## src/rtl/wb_pkg.sv

```systemverilog
// Shared encodings for the write-back stage: result-select codes, load funct3 values
// and the load access width helper.
package wb_pkg;

  typedef enum logic [1:0] {
    WB_SEL_MEM = 2'd0,
    WB_SEL_ALU = 2'd1,
    WB_SEL_PC4 = 2'd2,
    WB_SEL_IMM = 2'd3
  } wb_sel_e;

  localparam logic [2:0] LOAD_LB  = 3'b000;
  localparam logic [2:0] LOAD_LH  = 3'b001;
  localparam logic [2:0] LOAD_LW  = 3'b010;
  localparam logic [2:0] LOAD_LD  = 3'b011;
  localparam logic [2:0] LOAD_LBU = 3'b100;
  localparam logic [2:0] LOAD_LHU = 3'b101;
  localparam logic [2:0] LOAD_LWU = 3'b110;

  // Access width in bytes; 0 marks an encoding that is never a load.
  function automatic logic [3:0] lane_width(input logic [2:0] funct3);
    case (funct3)
      LOAD_LB, LOAD_LBU: lane_width = 4'd1;
      LOAD_LH, LOAD_LHU: lane_width = 4'd2;
      LOAD_LW, LOAD_LWU: lane_width = 4'd4;
      LOAD_LD:           lane_width = 4'd8;
      default:           lane_width = 4'd0;
    endcase
  endfunction

endpackage

```

## src/rtl/wb_if.sv

```systemverilog
// MEM-to-WB bus: pipeline control, instruction fields in, register-file write port and status out.
// master = MEM side / environment, slave = wb_stage.
interface wb_if #(
  parameter int XLEN  = 32,
  parameter int RF_AW = 5,
  parameter int CNT_W = 64
) ();
  logic             stall;
  logic             flush;
  logic             in_valid;
  logic [XLEN-1:0]  in_pc;
  logic [XLEN-1:0]  in_alu;
  logic [XLEN-1:0]  in_mem_rdata;
  logic [XLEN-1:0]  in_imm;
  logic [2:0]       in_funct3;
  logic [1:0]       in_wb_sel;
  logic [RF_AW-1:0] in_rd;
  logic             in_reg_we;

  logic             out_valid;
  logic             rf_we;
  logic [RF_AW-1:0] rf_addr;
  logic [XLEN-1:0]  rf_wdata;
  logic             load_err;
  logic [CNT_W-1:0] retire_count;

  modport master (
    output stall, flush, in_valid, in_pc, in_alu, in_mem_rdata, in_imm,
           in_funct3, in_wb_sel, in_rd, in_reg_we,
    input  out_valid, rf_we, rf_addr, rf_wdata, load_err, retire_count
  );

  modport slave (
    input  stall, flush, in_valid, in_pc, in_alu, in_mem_rdata, in_imm,
           in_funct3, in_wb_sel, in_rd, in_reg_we,
    output out_valid, rf_we, rf_addr, rf_wdata, load_err, retire_count
  );
endinterface

```

## src/rtl/load_align.sv

```systemverilog
// Load data alignment: picks the addressed lane out of the raw dmem word and extends it.
// Purely combinational; err flags illegal encodings and misaligned offsets, with data forced to 0.
module load_align
  import wb_pkg::*;
#(
  parameter int XLEN  = 32,
  parameter int OFF_W = (XLEN == 64) ? 3 : 2
) (
  input  logic [XLEN-1:0]  rdata,
  input  logic [OFF_W-1:0] offset,
  input  logic [2:0]       funct3,
  output logic [XLEN-1:0]  data,
  output logic             err
);

  logic [XLEN-1:0] shifted;
  logic [3:0]      lw;

  always_comb begin
    shifted = rdata >> {offset, 3'b000};
    lw      = lane_width(funct3);
    err     = 1'b0;
    data    = '0;
    // LD and LWU only exist on RV64; misalignment is any offset bit below the access width.
    if (lw == 4'd0 || 32'(lw) > (XLEN / 8) || (XLEN == 32 && funct3 == LOAD_LWU)) begin
      err = 1'b1;
    end else if ((offset & OFF_W'(lw - 4'd1)) != '0) begin
      err = 1'b1;
    end else begin
      case (funct3)
        LOAD_LB:  data = XLEN'($signed(shifted[7:0]));
        LOAD_LH:  data = XLEN'($signed(shifted[15:0]));
        LOAD_LW:  data = XLEN'($signed(shifted[31:0]));
        LOAD_LBU: data = XLEN'(shifted[7:0]);
        LOAD_LHU: data = XLEN'(shifted[15:0]);
        LOAD_LWU: data = XLEN'(shifted[31:0]);
        default:  data = shifted;
      endcase
    end
  end

endmodule

```

## src/rtl/wb_stage.sv

```systemverilog
// MEM/WB register with load alignment and result select; drives the register-file write port.
// One-cycle latency; stall holds all outputs, flush inserts a bubble and wins over stall.
module wb_stage
  import wb_pkg::*;
#(
  parameter int XLEN  = 32,
  parameter int CNT_W = 64,
  parameter int RF_AW = 5
) (
  input logic  clock,
  input logic  reset,
  wb_if.slave  bus
);

  localparam int OFF_W = (XLEN == 64) ? 3 : 2;

  typedef struct packed {
    logic             valid;
    logic             reg_we;
    logic             err;
    logic [RF_AW-1:0] rd;
    logic [XLEN-1:0]  data;
  } wb_reg_t;

  wb_reg_t          wb_d;
  wb_reg_t          wb_q;
  logic [CNT_W-1:0] retire_q;
  logic [XLEN-1:0]  ld_data;
  logic             ld_err;

  load_align #(.XLEN(XLEN), .OFF_W(OFF_W)) u_align (
    .rdata  (bus.in_mem_rdata),
    .offset (bus.in_alu[OFF_W-1:0]),
    .funct3 (bus.in_funct3),
    .data   (ld_data),
    .err    (ld_err)
  );

  always_comb begin
    wb_d        = '0;
    wb_d.valid  = bus.in_valid;
    wb_d.reg_we = bus.in_reg_we;
    wb_d.rd     = bus.in_rd;
    case (wb_sel_e'(bus.in_wb_sel))
      WB_SEL_MEM: begin
        wb_d.data = ld_data;
        // Gated by valid so a bubble never reports an error.
        wb_d.err  = bus.in_valid & ld_err;
      end
      WB_SEL_ALU: wb_d.data = bus.in_alu;
      WB_SEL_PC4: wb_d.data = bus.in_pc + XLEN'(4);
      default:    wb_d.data = bus.in_imm;
    endcase
  end

  always_ff @(posedge clock) begin
    if (reset) begin
      wb_q     <= '0;
      retire_q <= '0;
    end else if (bus.flush) begin
      wb_q.valid  <= 1'b0;
      wb_q.reg_we <= 1'b0;
      wb_q.err    <= 1'b0;
    end else if (!bus.stall) begin
      wb_q <= wb_d;
      if (bus.in_valid) retire_q <= retire_q + CNT_W'(1);
    end
  end

  assign bus.out_valid    = wb_q.valid;
  assign bus.rf_we        = wb_q.valid & wb_q.reg_we & (wb_q.rd != '0) & ~wb_q.err;
  assign bus.rf_addr      = wb_q.rd;
  assign bus.rf_wdata     = wb_q.data;
  assign bus.load_err     = wb_q.err;
  assign bus.retire_count = retire_q;

endmodule

```

## src/flat_wrapper.sv

```systemverilog
// flat-port wrapper written by rule: the top's interface ports become plain ports
module wb_stage_flat import wb_pkg::*;
#(
  parameter int XLEN  = 32,
  parameter int CNT_W = 64,
  parameter int RF_AW = 5
)
  (clock, reset, bus_stall, bus_flush, bus_in_valid, bus_in_pc, bus_in_alu, bus_in_mem_rdata, bus_in_imm, bus_in_funct3, bus_in_wb_sel, bus_in_rd, bus_in_reg_we, bus_out_valid, bus_rf_we, bus_rf_addr, bus_rf_wdata, bus_load_err, bus_retire_count);
  wb_if #(.XLEN(XLEN), .RF_AW(RF_AW), .CNT_W(CNT_W)) bus_i ();
  input logic clock;
  input logic reset;
  input wire logic [$bits(bus_i.stall)-1:0] bus_stall;
  input wire logic [$bits(bus_i.flush)-1:0] bus_flush;
  input wire logic [$bits(bus_i.in_valid)-1:0] bus_in_valid;
  input wire logic [$bits(bus_i.in_pc)-1:0] bus_in_pc;
  input wire logic [$bits(bus_i.in_alu)-1:0] bus_in_alu;
  input wire logic [$bits(bus_i.in_mem_rdata)-1:0] bus_in_mem_rdata;
  input wire logic [$bits(bus_i.in_imm)-1:0] bus_in_imm;
  input wire logic [$bits(bus_i.in_funct3)-1:0] bus_in_funct3;
  input wire logic [$bits(bus_i.in_wb_sel)-1:0] bus_in_wb_sel;
  input wire logic [$bits(bus_i.in_rd)-1:0] bus_in_rd;
  input wire logic [$bits(bus_i.in_reg_we)-1:0] bus_in_reg_we;
  output wire logic [$bits(bus_i.out_valid)-1:0] bus_out_valid;
  output wire logic [$bits(bus_i.rf_we)-1:0] bus_rf_we;
  output wire logic [$bits(bus_i.rf_addr)-1:0] bus_rf_addr;
  output wire logic [$bits(bus_i.rf_wdata)-1:0] bus_rf_wdata;
  output wire logic [$bits(bus_i.load_err)-1:0] bus_load_err;
  output wire logic [$bits(bus_i.retire_count)-1:0] bus_retire_count;
  assign bus_i.stall = bus_stall;
  assign bus_i.flush = bus_flush;
  assign bus_i.in_valid = bus_in_valid;
  assign bus_i.in_pc = bus_in_pc;
  assign bus_i.in_alu = bus_in_alu;
  assign bus_i.in_mem_rdata = bus_in_mem_rdata;
  assign bus_i.in_imm = bus_in_imm;
  assign bus_i.in_funct3 = bus_in_funct3;
  assign bus_i.in_wb_sel = bus_in_wb_sel;
  assign bus_i.in_rd = bus_in_rd;
  assign bus_i.in_reg_we = bus_in_reg_we;
  assign bus_out_valid = bus_i.out_valid;
  assign bus_rf_we = bus_i.rf_we;
  assign bus_rf_addr = bus_i.rf_addr;
  assign bus_rf_wdata = bus_i.rf_wdata;
  assign bus_load_err = bus_i.load_err;
  assign bus_retire_count = bus_i.retire_count;
  wb_stage #(.XLEN(XLEN), .CNT_W(CNT_W), .RF_AW(RF_AW)) u_core (.clock(clock), .reset(reset), .bus(bus_i));
endmodule
```

## config.mk

```make
export PLATFORM = asap7
export DESIGN_NAME = wb_stage_flat
export DESIGN_NICKNAME = d
export VERILOG_FILES = /design/src/rtl/wb_pkg.sv /design/src/rtl/wb_if.sv /design/src/rtl/load_align.sv /design/src/rtl/wb_stage.sv /design/src/flat_wrapper.sv
export SDC_FILE = /design/constraint.sdc
export NUM_CORES = 1
export LEC_CHECK = 0
export BUFFER_PORTS_ARGS = -buffer_cell BUFx2_ASAP7_75t_R
export CAP_MARGIN = 20
export CORE_MARGIN = 1
export CORE_UTILIZATION = 40
export CORNER = BC
export DETAILED_ROUTE_END_ITERATION = 8
export PLACE_DENSITY = 0.77
export RECOVER_POWER = 25
export SETUP_SLACK_MARGIN = 30.0
export SLEW_MARGIN = 30
export SYNTH_ARGS = -nofsm -noshare
export SYNTH_HDL_FRONTEND = slang
export SYNTH_SLANG_ARGS = --single-unit
```

## constraint.sdc

```tcl
# times in ps, capacitances in fF
create_clock -name clock -period 270 [get_ports clock]
set_clock_uncertainty 15 [all_clocks]
set_input_delay 27 -clock clock [delete_from_list [all_inputs] [get_ports clock]]
set_output_delay 27 -clock clock [all_outputs]
set_load 10 [all_outputs]
```

### Yosys cells after proc, flatten, opt, wreduce, memory -nomap -nowiden

Cells that the tools add are included.

* add/sub/neg operators: 3
* $lt $le $gt $ge: 1
* equality and inequality tests: 8
* shift operators: 1
* muxes and demuxes: 8
* bitwise gates (word level): 8
* reduce and logical (&&, ||, !) cells: 13

Operator list (count)
* case mux 32 bit (4 select lines): 1
* case mux 32 bit (3 select lines): 1
* adder 64 x 1 -> 64 bit, second input constant: 1
* 2-to-1 mux 32 bit: 2
* adder 32 x 3 -> 32 bit, second input constant: 1
* >> shifter 32 x 5 -> 32 bit: 1
* case mux 4 bit (4 select lines): 1
* == test 3 bit, second input constant: 3
* OR reduction 2 bit: 4
* == test 3 x 2 -> 1 bit, second input constant: 2
* nonzero test 5 bit: 1
* bitwise AND 1 bit: 4
* greater-than comparator 4 x 3 -> 1 bit, second input constant: 1
* zero test 4 bit: 1
* == test 3 x 1 -> 1 bit, second input constant: 1
* zero test 3 bit: 1
* 2-to-1 mux 1 bit: 3
* inverter 1 bit: 3
* AND reduction 3 bit: 1
* bitwise AND 2 bit: 1
* == test 2 x 1 -> 1 bit, second input constant: 1
* == test 2 bit, second input constant: 1
* zero test 2 bit: 1
* logical OR 1 bit: 2
* 3 further kinds: 3

* flip-flop bits (word level): 104
* input bits: 144
* word-level logic and storage cells: 48

### Depth between registers and ports, before layout

Gate-level depths: netlist of run 1.

* depth after elaboration: 10
* depth in mapped cells: 8

### Modules after synthesis

A second synthesis of run 1 with hierarchy kept.

* cell total of the unflattened synthesis: 967
* area total of the unflattened synthesis: 112.733 um2

By module, submodules not included
* wb_stage: instances 1, cells an instance 795, area each 96.636 um2, sequential area each 30.326 um2
* load_align: instances 1, cells an instance 172, area each 16.096 um2, sequential area each 0.000 um2

### Worst setup path before layout of run 1

Ideal clock, no wire load.

* path type: reg2reg
* start point: register u_core.retire_q[5] (netlist: u_core.bus.retire_count[5])
* end point: register u_core.retire_q[47] (netlist: u_core.bus.retire_count[47])
* setup time: 15.0 ps
* arrival time: 235.1 ps
* data required time: 240.0 ps
* setup slack: 4.9 ps
* stages on the path, launching flop included: 8
* path buffers: 1
* cells stage by stage: DFFHQNx1 -> OR4x1 -> OR5x1 -> OR3x1 -> BUFx3 -> OR4x1 -> XNOR2x2 -> AND2x2

* cells in the longest elaborated chain, start to end: 1

RTL lines
* start, declared: line wb_stage.sv:27 `logic [CNT_W-1:0] retire_q;`
* start signal, assigned: line wb_stage.sv:66 `if (bus.in_valid) retire_q <= retire_q + CNT_W'(1);`
* adder 64 x 1 -> 64 bit: line wb_stage.sv:66

No other way between the ends.
A chain may end at the register's enable or synchronous reset.

### Final worst setup path of run 1

* start point: register u_core.retire_q[12] (netlist: u_core.bus.retire_count[12])
* end point: register u_core.retire_q[56] (netlist: u_core.bus.retire_count[56])

Same word-level chain as after synthesis.

==> results of run 1 <==
==> state kept, by name (all words and copies together), names as in the netlist <==
name and count:
u_core.bus.out_valid 1, u_core.bus.rf_addr 5, u_core.bus.load_err 1, u_core.bus.rf_wdata 32
u_core.bus.retire_count 64, u_core.wb_q 1
==> path summary, 6_finish.rpt <==
kind / startpoint / endpoint / cells past startpoint
max: u_core.bus.retire_count[12] / u_core.bus.retire_count[56] / 6
min: bus_in_alu[23] / u_core.bus.rf_wdata[23] / 4
max reg2reg: u_core.bus.retire_count[12] / u_core.bus.retire_count[56] / 6
min reg2reg: u_core.bus.rf_wdata[23] / u_core.bus.rf_wdata[23] / 2
==> critical path, stage by stage (launching register included) <==
cell and delay, ps:
DFFHQNx1 45, OR5x1 38, OR4x1 34, OR4x2 41, OR4x1 37, OR3x1 25
AOI21x1 10
==> cell usage after synthesis, drive strengths merged <==
cell type | number | area share, %
DFFHQN | 104 | 27
AOI21 | 6 | 0.63
BUF | 94 | 6.4
AND4 | 13 | 1.2
AO32 | 12 | 1.3
AND5 | 6 | 0.63
OR5 | 20 | 2.1
AO33 | 1 | 0.13
NAND2 | 21 | 1.7
NOR2 | 10 | 0.79
AO21 | 65 | 5.1
XNOR2 | 53 | 7.7
AOI22 | 8 | 1.1
AOI211 | 1 | 0.16
OR4 | 58 | 5.3
AO22 | 5 | 0.59
AND3 | 37 | 2.9
NOR3 | 1 | 0.14
OA211 | 32 | 3.4
AND2 | 108 | 8.5
AO221 | 17 | 2.2
XOR2 | 16 | 2.3
OAI21 | 20 | 2.1
OA31 | 1 | 0.20
OA21 | 32 | 2.9
AOI221 | 1 | 0.18
AO211 | 1 | 0.21
INV | 121 | 4.8
OR2 | 19 | 1.6
OR3 | 77 | 6.1
AO222 | 2 | 0.32
==> repair_timing <==
action                                 CTS  global route
endpoints found under the hold margin   25             1
hold buffers                            33             1
setup buffers                           23            21
pin swaps                               26            29
setup endpoints to repair               28            33
resized for setup                        7             2
gates cloned                             2             0
==> per-stage QoR <==
| stage | hold WS, ps | std cells | utilization (%) | cell area [µm²] |
|---|---|---|---|---|
| finish | 2.07 | 1374 | 51.0 | 139 |
| floorplan | 18.4 | 962 | - | 111 |
| global placement | 27.5 | 1278 | 47.3 | 129 |
| global route | 0.289 | 1374 | 51.0 | 139 |
| detailed placement | 28.1 | 1278 | 47.3 | 129 |
| CTS | 0.183 | 1352 | 50.3 | 137 |
==> final cells by class <==
class / instances / area share [%]
inverters: 121 / 3.81
well taps: 122 / 2.56
clock buffers: 9 / 0.660
repair buffers: 366 / 20.1
multi-input cells: 645 / 49.2
flip-flops and latches: 104 / 21.8
clock inverters: 7 / 1.80
==> cells in the final DEF (no fill, tap or decap), drive strengths merged <==
master,instances
OA21,32
BUF,375
AO211,1
OR2,19
DFFHQN,104
AOI21,6
CKINVDC,7
XOR2,16
OR3,78
AO22,5
OR4,59
NOR3,1
OAI21,20
XNOR2,53
AO222,2
AND3,37
OA31,1
AOI221,1
AOI211,1
AO33,1
AOI22,8
NAND2,21
AND5,6
OA211,32
AO32,12
AO221,17
AND2,108
AO21,65
NOR2,10
OR5,20
INV,121
AND4,13
==> routing by layer <==
layer  wire (µm)  share of wire, %  global-route usage, %
M2          1070                34                   23.6
M3          1480                47                   20.8
M4           443                14                   3.44
M5           150               4.8                   3.24
M6             0                 0                      0
M7             0                 0                      0
==> power breakdown <==
part	total (mW)	internal [mW]	switching (mW)
sequential	0.600	0.595	0.00533
clock	0.401	0.125	0.277
combinational	0.342	0.159	0.182
total	1.34	0.879	0.464
==> cells by family (layout without fill, tap and decap cells) <==
family	Yosys count	in the layout	share of synthesized area, %
buffers and inverters	215	503	11.2
XOR/XNOR	69	69	10.0
AO/OA/AOI/OAI	204	204	20.5
AND/OR/NAND/NOR	370	372	30.9
flip-flops	104	104	27.3
==> run_results.csv, run 1 <==
group,metric,value,unit
run_status,status,"finished, final reports clean",
floorplanning,core,273,µm²
finish,nets,1391,
logic_synthesis,synth_warnings,1,
sta,hold_violations,0,
critical_path,cp_data_arrival_time,287,ps
logic_synthesis,synth_area,111,µm²
floorplanning,die_w,18.7,µm
clock_tree,cts.sinks,104,
sta,worstMarginPinSlew,106,ps
logic_synthesis,yosysSeqAreaShare,27.3,%
placed_design,gp_congestion,0.607,
detailed_routing,routedWlPerCell,2.29,µm
critical_path,path_class,"register to register",
sta,period_share,96.4,%
logic_synthesis,synth_fp_nets,1106,
logic_synthesis,synth_seq_cells,104,
floorplanning,die-area,348,µm²
sta,fin_tns_setup,0,ps
clock_tree,cts_root_buffer,"BUFx4",
detailed_routing,drtAntennaViolNets,0,
logic_synthesis,postSynthAreaPerCell,0.115,µm²
finish,n_antenna_cell,0,
floorplanning,die_y,18.7,µm
clock_tree,clock_path_buffers,2,
clock_tree,clk_latency,55,ps
grt,grt_max_degree,35,
critical_path,r2r_slack,10,ps
sta,setup_viol,0,
power,ir_drop,0.00405,V
detailed_routing,dr.pass1.iters,4,
sta,fmax,3840,MHz
sta,max-slew-margin-rel,66.9,%
clock_tree,cts_htree_levels,3,
logic_synthesis,synth_cell_types,37,
sta,rsz0062_at_grt,"true",
grt,overflow,0,
detailed_routing,drt_iter0_markers,302,
detailed_routing,vias,10300,
finish,drive_gt1_share,52.3,%
sta,finalCriticalPeriod,260,ps
critical_path,required,297,ps
sta,slew_viol_final,0,
finish,nFillCells,1369,
clock_tree,clkTransAtPathRegs,29,ps
grt,track_usage,10.4,%
run,maxCapViolCount,0,
floorplanning,ios,248,
floorplanning,rows,61,
grt,first_global_vias,9309,
placed_design,port_buffers,247,
floorplanning,start_util,40.6,%
power,leakage,96.9,nW
detailed_routing,totalWireLength,3150,µm
finish,area_growth,25.4,%
grt,grt_pass1_wl,4640,µm
finish,multiInputGateArea,68.5,µm²
finish,regArea,30.4,µm²
sta,fin_ws,9.70,ps
critical_path,path_max_fanout,6,
placed_design,pre_cts_ws,9.66,ps
critical_path,endpoint_kind,"register",
clock_tree,numCtsBuffers,9,
power,p_total,1.34,mW
detailed_routing,vias_per_cell,7.51,
power,power-per-cell-area,9660,mW/mm²
critical_path,start_kind,"register",
placed_design,hpwlAfterDp,2480,µm
detailed_routing,route.detailed.drc,0,
clock_tree,cts_tree,"built",
min_path,hold_path_class,"input port to register",
logic_synthesis,syn_inst,962,
No activity file was read; power rests on OpenSTA's default activity.
==> run 2: changes to the inputs <==
REMOVE_ABC_BUFFERS = 1   (was default)
==> run_results.csv, run 2 (same netlist as run 1, synthesis figures left out) <==
group,metric,value,unit
detailed_routing,routedWlPerCell,2.36,µm
critical_path,endpoint_kind,"register",
sta,fmax,3930,MHz
min_path,hold_depth,4,
grt,track_usage,10.8,%
sta,whs,1.82,ps
floorplanning,die_y,18.7,µm
sta,rsz0062_at_grt,"true",
finish,multiInputGateArea,68.4,µm²
grt,use_m2,21.9,%
clock_tree,cts.sinks,104,
power,ir_drop,0.00499,V
placed_design,port_buffers,247,
sta,max-slew-margin-rel,75.6,%
detailed_routing,drt_iter0_markers,255,
finish,nets,1372,
critical_path,cp_data_arrival_time,281,ps
sta,worstMarginPinSlew,78.2,ps
critical_path,start_kind,"register",
finish,layout_commonest_cell,"BUFx2",
critical_path,r2r_slack,15,ps
clock_tree,clk_latency,53,ps
sta,fin_ws,15.4,ps
clock_tree,clock_path_buffers,2,
finish,regArea,30.3,µm²
min_path,hold_path_class,"input port to register",
run,maxCapViolCount,0,
sta,slew_viol_final,0,
floorplanning,die_w,18.7,µm
clock_tree,cts_root_buffer,"BUFx4",
grt,grt-busiest-layer,"M3",
finish,drive_gt1_share,51.3,%
placed_design,gp_congestion,0.606,
detailed_routing,vias,10100,
finish,largest_reg_flops,64,
finish,nFillCells,1439,
floorplanning,rows,61,
detailed_routing,dr.pass1.iters,4,
detailed_routing,vias_per_cell,7.43,
placed_design,pre_cts_ws,6.32,ps
floorplanning,ios,248,
run_status,status,"finished, final reports clean",
sta,setup_viol,0,
grt,grt_pass1_wl,4770,µm
floorplanning,core,273,µm²
finish,postLayoutCoreUtil,50.1,%
grt,first_global_vias,9251,
grt,m4_usage,5.61,%
grt,overflow,0,
clock_tree,clkTransAtPathRegs,27,ps
grt,grtUsagem3,22.6,%
critical_path,path_class,"register to register",
finish,n_antenna_cell,0,
critical_path,worstRegToRegCells,6,
power,power-per-cell-area,9590,mW/mm²
detailed_routing,totalWireLength,3190,µm
floorplanning,die-area,348,µm²
power,leakage,94.0,nW
clock_tree,cts_tree,"built",
sta,finalCriticalPeriod,255,ps
clock_tree,cts_htree_levels,3,
sta,hold_violations,0,
floorplanning,start_util,40.6,%
power,p_total,1.31,mW
sta,period_share,94.3,%
critical_path,required,297,ps
detailed_routing,route.detailed.drc,0,
finish,layout_common_cells,"BUFx2, INVx1, AND2x2, DFFHQNx1, OR3x1",
grt,grt_max_degree,68,
placed_design,hpwlAfterDp,2550,µm
sta,fin_tns_setup,0,ps
clock_tree,numCtsBuffers,9,
detailed_routing,drtAntennaViolNets,0,
critical_path,path_max_fanout,7,
finish,area_growth,23.2,%
-- run 2: layout make-up --
| class | instances | area share (%) |
|---|---|---|
| Clock inverter | 5 | 0.800 |
| Multi-Input combinational cell | 644 | 50.0 |
| Inverter | 121 | 3.88 |
| Timing Repair Buffer | 348 | 19.6 |
| Clock buffer | 11 | 0.896 |
| Sequential cell | 104 | 22.2 |
| Tap cell | 122 | 2.60 |
-- run 2: final timing paths --
path | endpoint | from
worst max-delay path | u_core.bus.retire_count[56] | u_core.bus.retire_count[15]
worst min-delay path | u_core.bus.rf_wdata[25] | bus_in_alu[25]
worst max register to register | u_core.bus.retire_count[56] | u_core.bus.retire_count[15]
worst min register to register | u_core.bus.rf_wdata[23] | u_core.bus.rf_wdata[23]
-- run 2: per-stage QoR --
step / std cells / area, µm²
2_1_floorplan: 868 / 104
3_3_place_gp: 1286 / 130
3_5_place_dp: 1286 / 130
4_1_cts: 1350 / 136
5_1_grt: 1355 / 137
6_report: 1355 / 137
-- run 2: per-layer routing --
layer / part of all wire [%] / up-vias / routed length, µm
M1: - / 3858 / -
M2: 33 / 5216 / 1040
M3: 48 / 854 / 1540
M4: 15 / 130 / 472
M5: 3.9 / 3 / 126
M6: 0.063 / 2 / 2
M7: 0.13 / - / 4
-- run 2: worst max-delay path, stage by stage (launching register included) --
cell      delay [ps]
DFFHQNx1          47
OR5x1             33
OR4x1             33
OR4x2             42
OR4x1             38
OR3x1             25
AOI21x1            9
-- run 2: repair_timing --
| action | CTS | global route |
|---|---|---|
| gates resized for setup | 5 | 3 |
| hold buffers | 30 | 3 |
| setup buffers | 17 | 2 |
| pin swaps | 29 | 17 |
| hold endpoints to repair | 23 | 3 |
| gates cloned | 1 | 0 |
| setup endpoints to repair | 30 | 31 |
-- run 2: where the power goes --
part / switching [mW] / internal [mW]
Sequential: 0.00539 / 0.595
Clock: 0.234 / 0.132
Combinational: 0.182 / 0.163
